File: src/rtl/sync_fifo_pkg.sv
// Shared constants and helpers for the sync_fifo_flags buffer family.
package sync_fifo_pkg;

  localparam int unsigned DEF_DATA_WIDTH = 8;
  localparam int unsigned DEF_ADDR_WIDTH = 4;
  localparam int unsigned DEPTH          = 1 << DEF_ADDR_WIDTH;
  localparam int unsigned DEF_AF_THRESH  = DEPTH - 2;
  localparam int unsigned DEF_AE_THRESH  = 2;

  // Smallest r with 2**r >= v.
  function automatic int unsigned clog2(input int unsigned v);
    int unsigned r;
    r = 0;
    for (int unsigned i = 0; i < 32; i++) begin
      if ((64'd1 << i) < 64'(v)) r = i + 1;
    end
    return r;
  endfunction

endpackage

File: src/rtl/sync_fifo_ram.sv
// Simple dual-port storage: synchronous write, async or registered read.
module sync_fifo_ram
  import sync_fifo_pkg::*;
#(
  parameter int unsigned DATA_WIDTH = DEF_DATA_WIDTH,
  parameter int unsigned ADDR_WIDTH = DEF_ADDR_WIDTH,
  parameter bit          FWFT       = 1'b0
) (
  input  logic                  clk,
  input  logic                  rst_n,
  input  logic                  we,
  input  logic [ADDR_WIDTH-1:0] waddr,
  input  logic [DATA_WIDTH-1:0] wdata,
  input  logic                  re,
  input  logic [ADDR_WIDTH-1:0] raddr,
  output logic [DATA_WIDTH-1:0] rdata
);

  localparam int unsigned WORDS = 1 << ADDR_WIDTH;

  logic [DATA_WIDTH-1:0] mem [WORDS];
  logic [DATA_WIDTH-1:0] rdata_q;

  always_ff @(posedge clk) begin
    if (we) mem[waddr] <= wdata;
  end

  // Output register holds its value between reads; only the read port is reset.
  always_ff @(posedge clk or negedge rst_n) begin
    if (!rst_n)  rdata_q <= '0;
    else if (re) rdata_q <= mem[raddr];
  end

  assign rdata = FWFT ? mem[raddr] : rdata_q;

endmodule

File: src/rtl/sync_fifo_flags.sv
// Single-clock FIFO with registered flags, thresholds, sticky errors and flush.
module sync_fifo_flags
  import sync_fifo_pkg::*;
#(
  parameter int unsigned DATA_WIDTH = DEF_DATA_WIDTH,
  parameter int unsigned ADDR_WIDTH = DEF_ADDR_WIDTH,
  parameter int unsigned AF_THRESH  = (1 << ADDR_WIDTH) - 2,
  parameter int unsigned AE_THRESH  = DEF_AE_THRESH,
  parameter bit          FWFT       = 1'b0
) (
  input  logic                  clk,
  input  logic                  rst_n,
  input  logic                  flush,
  input  logic                  clr_err,
  input  logic                  wr_en,
  input  logic [DATA_WIDTH-1:0] din,
  input  logic                  rd_en,
  output logic [DATA_WIDTH-1:0] dout,
  output logic                  dout_valid,
  output logic                  full,
  output logic                  empty,
  output logic                  almost_full,
  output logic                  almost_empty,
  output logic [ADDR_WIDTH:0]   count,
  output logic                  overflow,
  output logic                  underflow
);

  localparam int unsigned      NWORDS  = 1 << ADDR_WIDTH;
  localparam int unsigned      CW      = clog2(NWORDS + 1);
  localparam logic [CW-1:0]    DEPTH_C = CW'(NWORDS);
  localparam logic [CW-1:0]    AF_C    = CW'(AF_THRESH);
  localparam logic [CW-1:0]    AE_C    = CW'(AE_THRESH);

  logic [ADDR_WIDTH-1:0] wr_ptr_q, wr_ptr_d, rd_ptr_q, rd_ptr_d;
  logic [CW-1:0]         count_q, count_d;
  logic                  full_q, full_d, empty_q, empty_d;
  logic                  af_q, af_d, ae_q, ae_d;
  logic                  ov_q, ov_d, un_q, un_d;
  logic                  dv_q, dv_d;
  logic                  wr_acc, rd_acc;
  logic [DATA_WIDTH-1:0] rdata;

  // Flush suppresses both accepts so neither memory nor read register moves.
  always_comb begin
    wr_acc = wr_en & ~full_q  & ~flush;
    rd_acc = rd_en & ~empty_q & ~flush;
  end

  always_comb begin
    wr_ptr_d = wr_ptr_q;
    rd_ptr_d = rd_ptr_q;
    count_d  = count_q;
    if (flush) begin
      wr_ptr_d = '0;
      rd_ptr_d = '0;
      count_d  = '0;
    end else begin
      if (wr_acc) wr_ptr_d = wr_ptr_q + 1'b1;
      if (rd_acc) rd_ptr_d = rd_ptr_q + 1'b1;
      case ({wr_acc, rd_acc})
        2'b10:   count_d = count_q + 1'b1;
        2'b01:   count_d = count_q - 1'b1;
        default: count_d = count_q;
      endcase
    end
  end

  // Flags come from next-state count so they line up with count itself.
  always_comb begin
    full_d  = (count_d == DEPTH_C);
    empty_d = (count_d == '0);
    af_d    = (count_d >= AF_C);
    ae_d    = (count_d <= AE_C);
    ov_d    = clr_err ? 1'b0 : (ov_q | (wr_en & full_q));
    un_d    = clr_err ? 1'b0 : (un_q | (rd_en & empty_q));
    dv_d    = rd_acc;
  end

  always_ff @(posedge clk or negedge rst_n) begin
    if (!rst_n) begin
      wr_ptr_q <= '0;
      rd_ptr_q <= '0;
      count_q  <= '0;
      full_q   <= 1'b0;
      empty_q  <= 1'b1;
      af_q     <= (AF_THRESH == 0);
      ae_q     <= 1'b1;
      ov_q     <= 1'b0;
      un_q     <= 1'b0;
      dv_q     <= 1'b0;
    end else begin
      wr_ptr_q <= wr_ptr_d;
      rd_ptr_q <= rd_ptr_d;
      count_q  <= count_d;
      full_q   <= full_d;
      empty_q  <= empty_d;
      af_q     <= af_d;
      ae_q     <= ae_d;
      ov_q     <= ov_d;
      un_q     <= un_d;
      dv_q     <= dv_d;
    end
  end

  sync_fifo_ram #(
    .DATA_WIDTH (DATA_WIDTH),
    .ADDR_WIDTH (ADDR_WIDTH),
    .FWFT       (FWFT)
  ) u_ram (
    .clk   (clk),
    .rst_n (rst_n),
    .we    (wr_acc),
    .waddr (wr_ptr_q),
    .wdata (din),
    .re    (rd_acc),
    .raddr (rd_ptr_q),
    .rdata (rdata)
  );

  // In FWFT mode the stale head word is masked so dout reads 0 while empty.
  assign dout_valid   = FWFT ? ~empty_q : dv_q;
  assign dout         = (FWFT && empty_q) ? '0 : rdata;
  assign full         = full_q;
  assign empty        = empty_q;
  assign almost_full  = af_q;
  assign almost_empty = ae_q;
  assign count        = count_q;
  assign overflow     = ov_q;
  assign underflow    = un_q;

endmodule

File: config.mk
export PLATFORM = asap7
export DESIGN_NAME = sync_fifo_flags
export DESIGN_NICKNAME = d
export VERILOG_FILES = /design/src/rtl/sync_fifo_pkg.sv /design/src/rtl/sync_fifo_ram.sv /design/src/rtl/sync_fifo_flags.sv
export SDC_FILE = /design/constraint.sdc
export NUM_CORES = 1
export LEC_CHECK = 0
export BUFFER_PORTS_ARGS = -buffer_cell BUFx4_ASAP7_75t_R
export CORE_ASPECT_RATIO = 0.7
export CORE_MARGIN = 2
export CORE_UTILIZATION = 45
export CORNER = TC
export DETAILED_ROUTE_END_ITERATION = 16
export PLACE_DENSITY = 0.66
export SLEW_MARGIN = 20
export SYNTH_ARGS = -nofsm -noshare
export SYNTH_HDL_FRONTEND = slang
export SYNTH_HIERARCHICAL = 1
export SYNTH_MINIMUM_KEEP_SIZE = 0
export SYNTH_SLANG_ARGS = --single-unit
export TNS_END_PERCENT = 10
File: constraint.sdc
# times in ps, capacitances in fF
create_clock -name clk -period 304 [get_ports clk]
set_input_delay 30.4 -clock clk [delete_from_list [all_inputs] [get_ports clk]]
set_output_delay 30.4 -clock clk [all_outputs]
set_load 0.5 [all_outputs]
==> results of run 1 <==
per-layer routing:
metal,vias up,global-route usage (%)
M3,365,11.8
M7,-,0
M6,0,0
M2,3948,18.4
M4,53,2.20
M5,0,1.62
M1,2872,-
flip-flops by register name, summed over array words and instances (netlist names):
register / count
underflow: 1
u_ram/mem: 128
wr_ptr_q: 4
overflow: 1
count: 5
almost_full: 1
full: 1
rd_ptr_q: 4
dout_valid: 1
almost_empty: 1
u_ram/rdata: 8
empty: 1
final timing paths:
check                                  from          endpoint
max in group asynchronous             rst_n             empty
max reg2reg                           empty      almost_empty
min reg2reg                u_ram/mem[12][4]  u_ram/mem[12][4]
min                                   rst_n          count[1]
min in group clk                     din[5]   u_ram/mem[8][5]
max                                   empty      almost_empty
area by class of cell:
class                      count  area, um^2
fill                        1227         113
multi-input combinational    525        50.7
sequential                   156        47.9
timing repair buffer          96        9.64
clock buffer                  28        4.64
inverter                      84        3.81
tap                           94        2.74
tie                           28        1.22
clock inverter                 4       0.321
kinds of logic (layout without fill, tap and decap cells):
family / Yosys count / count (layout)
XOR/XNOR: 9 / 9
AO/OA/AOI/OAI: 221 / 221
flip-flops: 156 / 156
buffers and inverters: 145 / 212
AND/OR/NAND/NOR: 294 / 294
other: 2 / 28
adder cells (fa/ha/maj): 1 / 1
worst register-to-register path, delay by kind of cell, from the launching register on:
family | cells | stage delay (ps)
DFF | 1 | 64
and+or+nand+nor | 7 | 201
adders and majority gates | 1 | 45
report_power, final:
group	leakage, nW	internal, W	switching (W)
registers	32.4	0.000765	0.0000718
clock network	6.91	0.000303	0.000231
logic	74.8	0.000284	0.000231
total	114	0.00135	0.000534
metrics by stage:
step	setup WS (ps)	utilization, %	total power [W]	setup TNS [ps]
after floorplan	-33.9	-	0.00125	-196
after global placement	-21.5	48.9	0.00136	-57.4
after detailed placement	-24.6	48.9	0.00136	-74.2
after CTS	-23.6	51.5	0.00189	-81.4
after global routing	-32.2	51.6	0.00194	-115
final	-21.7	51.6	0.00189	-69.1
Yosys cell counts, drive strengths merged (4+ instances only):
| cell type | instances |
|---|---|
| NAND2 | 144 |
| OA21 | 64 |
| AND3 | 14 |
| XNOR2 | 9 |
| OR3 | 8 |
| AO21 | 93 |
| INV | 84 |
| AO33 | 10 |
| DFFASRHQN | 28 |
| AND2 | 17 |
| AOI21 | 4 |
| DFFHQN | 128 |
| NOR2 | 77 |
| AND4 | 5 |
| OR4 | 22 |
| OA211 | 47 |
| BUF | 61 |
what timing repair did:
item / CTS / global route
gates resized for setup: 0 / 3
hold buffers: 17 / 1
pin swaps: 3 / 2
endpoints found under the hold margin: 159 / 1
setup endpoints to repair: 4 / 32
==> results by group, run 1 <==
Status
  – Outcome: finished with violations
  – Failing checks: setup timing

Layout
  – Most common library cell in the layout ignoring fill and taps: NAND2x1_ASAP7_75t_R
  – Net count, final: 923
  – Ratio of cells with drive above 1 in the final layout: 30.7%
  – Final Cell Area: 121 um^2
  – Layout Cells excl Fill: 1015
  – Leading cell types in the layout, fill and taps excluded: NAND2x1_ASAP7_75t_R, DFFHQNx1_ASAP7_75t_R, AO21x1_ASAP7_75t_R
  – Diode insertion count for antenna repair: 0
  – Area added between synthesis and finish: 11.7%

Die
  – Boundary pin count: 34
  – Starting density of the core: 46.2%
  – Floorplan die width: 22.5 um
  – Core footprint: 234 um^2
  – Die Y: 17.0 um
  – Total Die Area: 383 um^2
  – Number of placement rows: 47

Logic synthesis
  – Largest family of logic cells by synthesized area: simple AND/OR/NAND/NOR gates
  – Library cell with the largest summed area after synthesis: DFFHQNx1_ASAP7_75t_R
  – Xor/xnor cell area share of the yosys netlist: 1.33%
  – Cell variety after synth: 32
  – Number of synthesized register bits: 156
  – Post-Synthesis Mean Instance Area: 0.131 um^2
  – Arithmetic-cell share of the synthesized area counting full adders, half adders and majority gates: 0.188%
  – Simple-gate area share of the yosys netlist: 24.4%
  – Dominant register cell in the synthesized netlist: DFFHQNx1_ASAP7_75t_R
  – Area fraction in compound gates after synthesis: 20.8%
  – Synth area leaders: DFFHQNx1_ASAP7_75t_R, NAND2x1_ASAP7_75t_R, DFFASRHQNx1_ASAP7_75t_R
  – Total number of yosys warnings: 33
  – Gate Count Post-Synth: 828
  – Total standard cell area after synthesis: 108 um^2
  – Sequential cell area fraction in the yosys report: 44.3%
  – Post-synthesis async set-or-reset flop share: 17.9%
  – Portion of synthesized cell area occupied by the leading cell type: 34.5%

Route
  – Routed wire length on M4: 198 um
  – Number of DRC markers after the initial detailed-route iteration: 163
  – Via count: 7238
  – Count of TritonRoute iterations in the first routing pass: 4
  – Routed length on M2: 1010 um
  – # DRC: 0
  – Vias per Instance: 7.13
  – Wire length on M3: 912 um
  – Post-detailed-routing wire length: 2170 um
  – DR WL/cell: 2.14 um
  – Residual antenna-violating net count after detailed routing: 0
  – Top metal layer carrying routed signals: M5

Timing
  – Min Clock Period, post-route: 326 ps
  – Worst Slack Setup Final: -21.7 ps
  – Final hold violations: 0
  – Setup violators final: 4
  – Share of the clock period used by the worst path: 107%
  – Slew HR: 55.6%
  – Hold slack: 5.53 ps
  – Maximum achievable frequency: 3070 MHz
  – Worst-Margin Slew: 142 ps
  – RSZ-0062 raised after global routing: true
  – Count of final max-slew check failures: 0
  – Worst-case clock skew: 5.62 ps

Global route
  – Global-route congestion overflow total: 0
  – Overall track demand over capacity in global routing: 6.94%
  – Global-route wire length before repair: 3350 um
  – Pin count of the biggest net entering global routing: 29
  – Vias in the first global route: 6283

Clock tree
  – Clock buffers created by TritonCTS: 17
  – Clock transition at the register clock pins on the worst setup and hold paths after CTS: 17 ps
  – CTS tree: done
  – Insertion delay to the later sink of the worst-skew pair: 86 ps
  – Master cell of the clock root buffer: BUFx4_ASAP7_75t_R
  – Clock Tree Buf Depth: 2
  – Count of buffers added by post-CTS timing repair for setup: 0
  – Clock sinks: 156
  – Maximum level of the CTS H-tree: 4

Worst setup path
  – Kind of end point of the critical path: flip-flop
  – Worst R2R Setup Slack: -22 ps
  – Buffer and inverter count on the worst path: 0
  – Arrival time of the worst setup path: 394 ps
  – Most prevalent standard cell on the critical path: AND3x1_ASAP7_75t_R
  – Worst path cell trace: AND2x4, AND3x1, FAx1, AND3x1, OR4x1, AND4x1, AND3x1, AND4x2
  – Largest stage delay on the critical path: 64 ps
  – Critical path peak fanout: 5
  – Type of the setup path with the least slack: flip-flop to flip-flop
  – Number of stages on the worst setup path: 8
  – Crit path required time: 372 ps
  – Cell family contributing the most delay on the critical path: simple AND/OR/NAND/NOR gates
  – Number of cells on the worst reg-to-reg path: 8
  – Kind of start point of the critical path: flip-flop
  – Slowest library cell on the worst path: DFFASRHQNx1_ASAP7_75t_R

Worst hold path
  – Class of the most critical hold timing path: input port to asynchronous set/reset pin

Pwr
  – IR Drop Worst-Case VDD: 4500 uV
  – Power density over the cells: 15600 nW/um^2
  – Leakage: 114 nW

Placement
  – Dpl hpwl: 1470 um
  – Instance area at placement: 115 um^2
  – Quantity of I/O buffers inserted on ports: 33
  – Cell Count Post-Placement: 965
  – Gpl congestion: 0.574

Job
  – Total of max-cap violations: 0
No activity file was read; power rests on OpenSTA's default activity.
==> run 2: changes to the inputs <==
==> constraint.sdc (replaced) <==
# times in ps, capacitances in fF
create_clock -name clk -period 304 [get_ports clk]
set_input_delay 60.8 -clock clk [delete_from_list [all_inputs] [get_ports clk]]
set_output_delay 60.8 -clock clk [all_outputs]
set_load 0.5 [all_outputs]
==> results by group, run 2 (synthesized netlist as in run 1, its figures left out) <==
Status
  – Outcome: finished with violations
  – Failing checks: setup timing

Global route
  – M4 track demand over resource: 2.20% (unchanged)
  – Most congested layer reported by global routing: M2
  – Vias in the first global route: 6283 (unchanged)
  – Overall track demand over capacity in global routing: 7.19% (+0.25 points)
  – M2 track utilization from global routing: 19.1% (+0.73 points)
  – Pin count of the biggest net entering global routing: 35 (+21%)
  – M3 usage in global routing: 12.2% (+0.39 points)
  – Global-route congestion overflow total: 0 (unchanged)
  – Global-route wire length before repair: 3460 um (+3.5%)

Clock tree
  – Clock transition at the register clock pins on the worst setup and hold paths after CTS: 15 ps (-2 ps)
  – Master cell of the clock root buffer: BUFx4_ASAP7_75t_R
  – Clock sinks: 156 (unchanged)
  – Clock Tree Buf Depth: 2 (unchanged)
  – Insertion delay to the later sink of the worst-skew pair: 85 ps (about the same)
  – Clock buffers created by TritonCTS: 17 (unchanged)
  – CTS tree: done
  – Maximum level of the CTS H-tree: 4 (unchanged)

Worst setup path
  – Worst R2R Setup Slack: -29 ps (-7 ps)
  – Largest stage delay on the critical path: 67 ps (+4 ps)
  – Arrival time of the worst setup path: 402 ps (+7 ps)
  – Cell family contributing the most delay on the critical path: simple AND/OR/NAND/NOR gates
  – End of the worst register-to-register path: almost_empty
  – Kind of start point of the critical path: flip-flop
  – Worst path cell trace: AND2x4, AND3x1, FAx1, AND3x1, OR4x1, AND4x1, AND3x1, AND4x2
  – Type of the setup path with the least slack: flip-flop to flip-flop
  – Number of cells on the worst reg-to-reg path: 8 (unchanged)
  – Most prevalent standard cell on the critical path: AND3x1_ASAP7_75t_R
  – Crit path required time: 372 ps (about the same)
  – Reg2reg start: empty
  – Slowest library cell on the worst path: DFFASRHQNx1_ASAP7_75t_R
  – Kind of end point of the critical path: flip-flop
  – Critical path peak fanout: 5 (unchanged)
  – Buffer and inverter count on the worst path: 0 (unchanged)

Layout
  – Diode insertion count for antenna repair: 0 (unchanged)
  – Net count, final: 912 (-1.2%)
  – Number of flip-flops under the largest register name: 128 (unchanged)
  – Fin util: 51.5% (-0.11 points)
  – Number of fillers in the final layout: 1231 (+0.33%)
  – Most common library cell in the layout ignoring fill and taps: NAND2x1_ASAP7_75t_R
  – Area added between synthesis and finish: 11.5%
  – Ratio of cells with drive above 1 in the final layout: 30.1% (-0.62 points)
  – Leading cell types in the layout, fill and taps excluded: NAND2x1_ASAP7_75t_R, DFFHQNx1_ASAP7_75t_R, AO21x1_ASAP7_75t_R
  – Register containing the most flip-flops in the final layout: u_ram/mem

Route
  – Number of DRC markers after the initial detailed-route iteration: 177 (+8.6%)
  – Via count: 7263 (+0.35%)
  – Count of TritonRoute iterations in the first routing pass: 4 (unchanged)
  – DR WL/cell: 2.24 um (+4.5%)
  – # DRC: 0 (unchanged)
  – Post-detailed-routing wire length: 2250 um (+3.4%)
  – Residual antenna-violating net count after detailed routing: 0 (unchanged)
  – Vias per Instance: 7.23 (+1.4%)

Placement
  – Quantity of I/O buffers inserted on ports: 33 (unchanged)
  – Gpl congestion: 0.579 (+0.92%)
  – Dpl hpwl: 1510 um (+2.8%)

Die
  – Total Die Area: 383 um^2 (unchanged)
  – Boundary pin count: 34 (unchanged)
  – Die Y: 17.0 um (unchanged)
  – Floorplan die width: 22.5 um (unchanged)
  – Number of placement rows: 47 (unchanged)
  – Core footprint: 234 um^2 (unchanged)
  – Starting density of the core: 46.2% (unchanged)

Pwr
  – Power density over the cells: 15900 nW/um^2 (+2.1%)
  – Leakage: 115 nW (+0.57%)
  – IR Drop Worst-Case VDD: 4400 uV (-2.0%)

Timing
  – RSZ-0062 raised after global routing: true
  – Worst-case clock skew: 5.48 ps (-0.142 ps)
  – Worst-Margin Slew: 87.5 ps (-54.7 ps)
  – Setup violators final: 4 (unchanged)
  – Count of final max-slew check failures: 0 (unchanged)
  – Min Clock Period, post-route: 333 ps (+7.31 ps)
  – Hold slack: 9.68 ps (+4.15 ps)
  – Maximum achievable frequency: 3000 MHz (-2.2%)
  – Worst Slack Setup Final: -29.0 ps (-7.31 ps)
  – Final hold violations: 0 (unchanged)
  – Share of the clock period used by the worst path: 110% (+2.4 points)
  – Slew HR: 72.6% (+17 points)

Worst hold path
  – Class of the most critical hold timing path: input port to flip-flop
  – Hold-critical path endpoint: overflow
  – Hold path startpoint: wr_en
  – Number of stages on the worst hold path: 3

Job
  – Total of max-cap violations: 0 (unchanged)
==> run 2: metal layers <==
| metal | routed length (um) | up-vias |
|---|---|---|
| M1 | - | 2850 |
| M2 | 1050 | 3976 |
| M3 | 956 | 381 |
| M4 | 188 | 56 |
| M5 | 55 | 0 |
| M6 | 0 | 0 |
| M7 | 0 | - |
==> run 2: worst max-delay path by stage <==
| stage | from | endpoint | slack (ps) | cells past startpoint |
|---|---|---|---|---|
| after floorplan | empty | almost_empty | -38 | 9 |
| after global placement | rd_en | almost_empty | -46 | 9 |
| after detailed placement | rd_en | almost_empty | -50 | 9 |
| after CTS | empty | almost_empty | -25 | 8 |
| after global routing | empty | almost_empty | -38 | 8 |
| final | empty | almost_empty | -29 | 8 |
==> run 2: worst reg2reg max path, stage delays in order, from the launching register on <==
cell and delay [ps]:
DFFASRHQNx1_ASAP7_75t_R 67, AND2x4_ASAP7_75t_R 27, AND3x1_ASAP7_75t_R 20, FAx1_ASAP7_75t_R 47
AND3x1_ASAP7_75t_R 37, OR4x1_ASAP7_75t_R 19, AND4x1_ASAP7_75t_R 31, AND3x1_ASAP7_75t_R 33
AND4x2_ASAP7_75t_R 36
==> run 2: power breakdown <==
group | switching [W] | internal (W)
logic | 0.000229 | 0.000279
registers | 0.0000746 | 0.000765
clock network | 0.000230 | 0.000343
==> run 2: repair_timing <==
action                                  4_1_cts  5_1_grt
resized for setup                             0        4
endpoints found under the hold margin        28        8
pin swaps                                     4        1
setup buffers                                 0        0
endpoints found under the setup margin        5       34
hold buffers                                  2        2
==> run 2: final cells by class <==
type	count	area, um^2	area share, %
inverter	84	3.85	3.19
clock inverter	3	0.219	0.181
sequential	156	47.9	39.7
tie	28	1.22	1.01
clock buffer	29	5.16	4.28
multi-input combinational	525	50.7	42.0
tap	94	2.74	2.27
timing repair buffer	85	8.91	7.38
==> run 2: per-stage QoR <==
step | instance area [um^2] | instances | setup TNS, ps | setup WS (ps) | power (W)
floorplan | 110 | 854 | -314 | -38.2 | 0.00125
detailed placement | 115 | 968 | -1103 | -50.4 | 0.00136
CTS | 120 | 1002 | -71.4 | -25.2 | 0.00192
global route | 121 | 1004 | -135 | -37.9 | 0.00198
finish | 121 | 1004 | -87.2 | -29.0 | 0.00192
global placement | 115 | 968 | -1028 | -45.9 | 0.00136
==> run 3: changes to the inputs <==
- CORE_MARGIN: 2 -> not set
==> results by group, run 3 (synthesized netlist as in run 1, its figures left out) <==
Layout
  – Register containing the most flip-flops in the final layout: u_ram/mem
  – Ratio of cells with drive above 1 in the final layout: 30.2% (+0.044 points)
  – Net count, final: 914 (+0.22%)
  – Number of fillers in the final layout: 1194 (-3.0%)
  – Most common library cell in the layout ignoring fill and taps: NAND2x1_ASAP7_75t_R
  – Area added between synthesis and finish: 12.7%
  – Layout Cells excl Fill: 1006 (+0.20%)
  – Diode insertion count for antenna repair: 0 (unchanged)
  – Leading cell types in the layout, fill and taps excluded: NAND2x1_ASAP7_75t_R, DFFHQNx1_ASAP7_75t_R, AO21x1_ASAP7_75t_R
  – Number of flip-flops under the largest register name: 128 (unchanged)

Worst setup path
  – Critical path peak fanout: 5 (unchanged)
  – Most prevalent standard cell on the critical path: AND3x1_ASAP7_75t_R
  – Number of stages on the worst setup path: 8 (unchanged)
  – Worst R2R Setup Slack: -24 ps (+5 ps)
  – Type of the setup path with the least slack: flip-flop to flip-flop
  – Reg2reg start: empty
  – Slowest library cell on the worst path: DFFASRHQNx1_ASAP7_75t_R
  – Number of cells on the worst reg-to-reg path: 8 (unchanged)
  – Largest stage delay on the critical path: 64 ps (-3 ps)
  – Critical path capture point: almost_empty
  – Kind of start point of the critical path: flip-flop
  – Buffer and inverter count on the worst path: 0 (unchanged)
  – Cell family contributing the most delay on the critical path: simple AND/OR/NAND/NOR gates
  – Kind of end point of the critical path: flip-flop
  – End of the worst register-to-register path: almost_empty
  – Crit path required time: 373 ps (about the same)
  – Worst path cell trace: AND2x4, AND3x1, FAx1, AND3x1, OR4x1, AND4x1, AND3x1, AND4x2
  – Worst setup path startpoint: empty
  – Arrival time of the worst setup path: 397 ps (-4 ps)

Timing
  – Min Clock Period, post-route: 328 ps (-4.68 ps)
  – Slew HR: 73.5% (+0.87 points)
  – Final hold violations: 0 (unchanged)
  – Maximum achievable frequency: 3050 MHz (+1.4%)
  – Worst Slack Setup Final: -24.3 ps (+4.68 ps)
  – Share of the clock period used by the worst path: 108% (-1.5 points)
  – Count of final max-slew check failures: 0 (unchanged)
  – Setup violators final: 4 (unchanged)
  – RSZ-0062 raised after global routing: true
  – Worst-Margin Slew: 84.7 ps (-2.80 ps)
  – Worst-case clock skew: 5.10 ps (-0.379 ps)

Route
  – Routed length on M2: 1030 um (-2.1%)
  – Post-detailed-routing wire length: 2160 um (-3.8%)
  – Count of TritonRoute iterations in the first routing pass: 4 (unchanged)
  – Number of DRC markers after the initial detailed-route iteration: 239 (+35%)
  – Wire length on M3: 900 um (-5.9%)
  – # DRC: 0 (unchanged)
  – Routed wire length on M4: 191 um (+1.6%)
  – Via count: 7236 (-0.37%)
  – Vias per Instance: 7.19 (-0.57%)
  – Residual antenna-violating net count after detailed routing: 0 (unchanged)
  – DR WL/cell: 2.15 um (-4.0%)

Pwr
  – Net switching share of the total power: 27.0% (-0.73 points)
  – Part of the power in combinational logic: 25.6% (-0.9 points)
  – Power share of the sequential group: 42.1% (-1.6 points)
  – Leakage: 118 nW (+2.4%)
  – P_int: 0.00145 W (+4.7%)
  – Power spent charging and discharging nets: 0.000539 W (+0.94%)
  – Power density over the cells: 16300 nW/um^2 (+2.5%)
  – IR Drop Worst-Case VDD: 4830 uV (+9.7%)
  – Power share of the clock group: 32.3% (+2.5 points)

Clock tree
  – Maximum level of the CTS H-tree: 4 (unchanged)
  – Clock sinks: 156 (unchanged)
  – Clock buffers created by TritonCTS: 17 (unchanged)
  – CTS tree: done
  – Clock Tree Buf Depth: 2 (unchanged)
  – Master cell of the clock root buffer: BUFx4_ASAP7_75t_R
  – Insertion delay to the later sink of the worst-skew pair: 85 ps (about the same)
  – Clock transition at the register clock pins on the worst setup and hold paths after CTS: 16 ps (about the same)

Die
  – Total Die Area: 308 um^2 (-20%)
  – Starting density of the core: 46.2% (unchanged)
  – Boundary pin count: 34 (unchanged)
  – Number of placement rows: 47 (unchanged)
  – Floorplan die width: 20.5 um (-8.9%)
  – Die Y: 15.0 um (-12%)
  – Core footprint: 234 um^2 (unchanged)

Job
  – Total of max-cap violations: 0 (unchanged)

Placement
  – Cell Count Post-Placement: 968 (unchanged)
  – Quantity of I/O buffers inserted on ports: 33 (unchanged)
  – Gpl congestion: 0.562 (-2.9%)
  – Post-Place Worst Slack: -50.0 ps (+0.426 ps)
  – Dpl hpwl: 1430 um (-5.7%)

Global route
  – Vias in the first global route: 6269 (-0.22%)
  – Pin count of the biggest net entering global routing: 35 (unchanged)
  – Overall track demand over capacity in global routing: 8.60% (+1.4 points)
  – Global-route congestion overflow total: 0 (unchanged)
  – Global-route wire length before repair: 3320 um (-4.2%)

Status
  – Failing checks: setup timing
  – Outcome: finished with violations

Worst hold path
  – Class of the most critical hold timing path: input port to flip-flop
## run 3: worst min path at each step
stage / cells past startpoint / end / from / slack [ps]
after floorplan: 0 / almost_empty / rst_n / 34
after global placement: 1 / overflow / overflow / 58
after detailed placement: 1 / overflow / overflow / 59
after CTS: 3 / underflow / clr_err / 2
after global routing: 3 / overflow / wr_en / 3
final: 3 / overflow / wr_en / 8
## run 3: metal layers
layer | vias up | part of all wire [%] | track usage (%)
M6 | 0 | 0 | 0
M1 | 2854 | - | -
M4 | 52 | 8.8 | 2.44
M5 | 0 | 2.0 | 2.06
M3 | 359 | 42 | 14.2
M7 | - | 0 | 0
M2 | 3971 | 47 | 23.6
## run 3: metrics by stage
step | utilization, % | power, W | cell area, um^2 | TNS [ps] | hold WS (ps)
finish | 52.1 | 0.00199 | 122 | -66.4 | 8.23
global route | 52.1 | 0.00205 | 122 | -110 | 3.07
CTS | 51.9 | 0.00199 | 122 | -57.7 | 1.97
detailed placement | 49.1 | 0.00136 | 115 | -817 | 58.7
global placement | 49.1 | 0.00136 | 115 | -808 | 58.4
floorplan | - | 0.00125 | 110 | -314 | 34.1
## run 3: cell type report
class | count | area [um^2] | share of cell area (%)
Inverter | 84 | 3.82 | 3.13
Timing Repair Buffer | 87 | 9.39 | 7.69
Sequential cell | 156 | 47.9 | 39.3
Clock buffer | 28 | 5.86 | 4.80
Tap cell | 94 | 2.74 | 2.25
Multi-Input combinational cell | 525 | 50.7 | 41.6
Tie cell | 28 | 1.22 | 1.00
Clock inverter | 4 | 0.350 | 0.287
## run 3: repair_timing
action,in CTS,in global routing
setup buffers,0,1
hold buffers,4,1
resized for setup,0,6
setup endpoints to repair,4,35
pin swaps,4,0
hold endpoints to repair,30,2
## run 3: tightest hold or removal path: cells and delay by family
kind	cells	cell delay, ps
simple gates	1	14
buf+inv	1	23
compound gates	1	9
## run 3: power by group through the flow
stage / combinational, W / sequential [W] / clock (W)
2_1_floorplan: 0.000401 / 0.000848 / 0
3_3_place_gp: 0.000500 / 0.000857 / 0
3_5_place_dp: 0.000502 / 0.000856 / 0
4_1_cts: 0.000505 / 0.000839 / 0.000648
5_1_grt: 0.000534 / 0.000844 / 0.000668
6_report: 0.000509 / 0.000839 / 0.000645
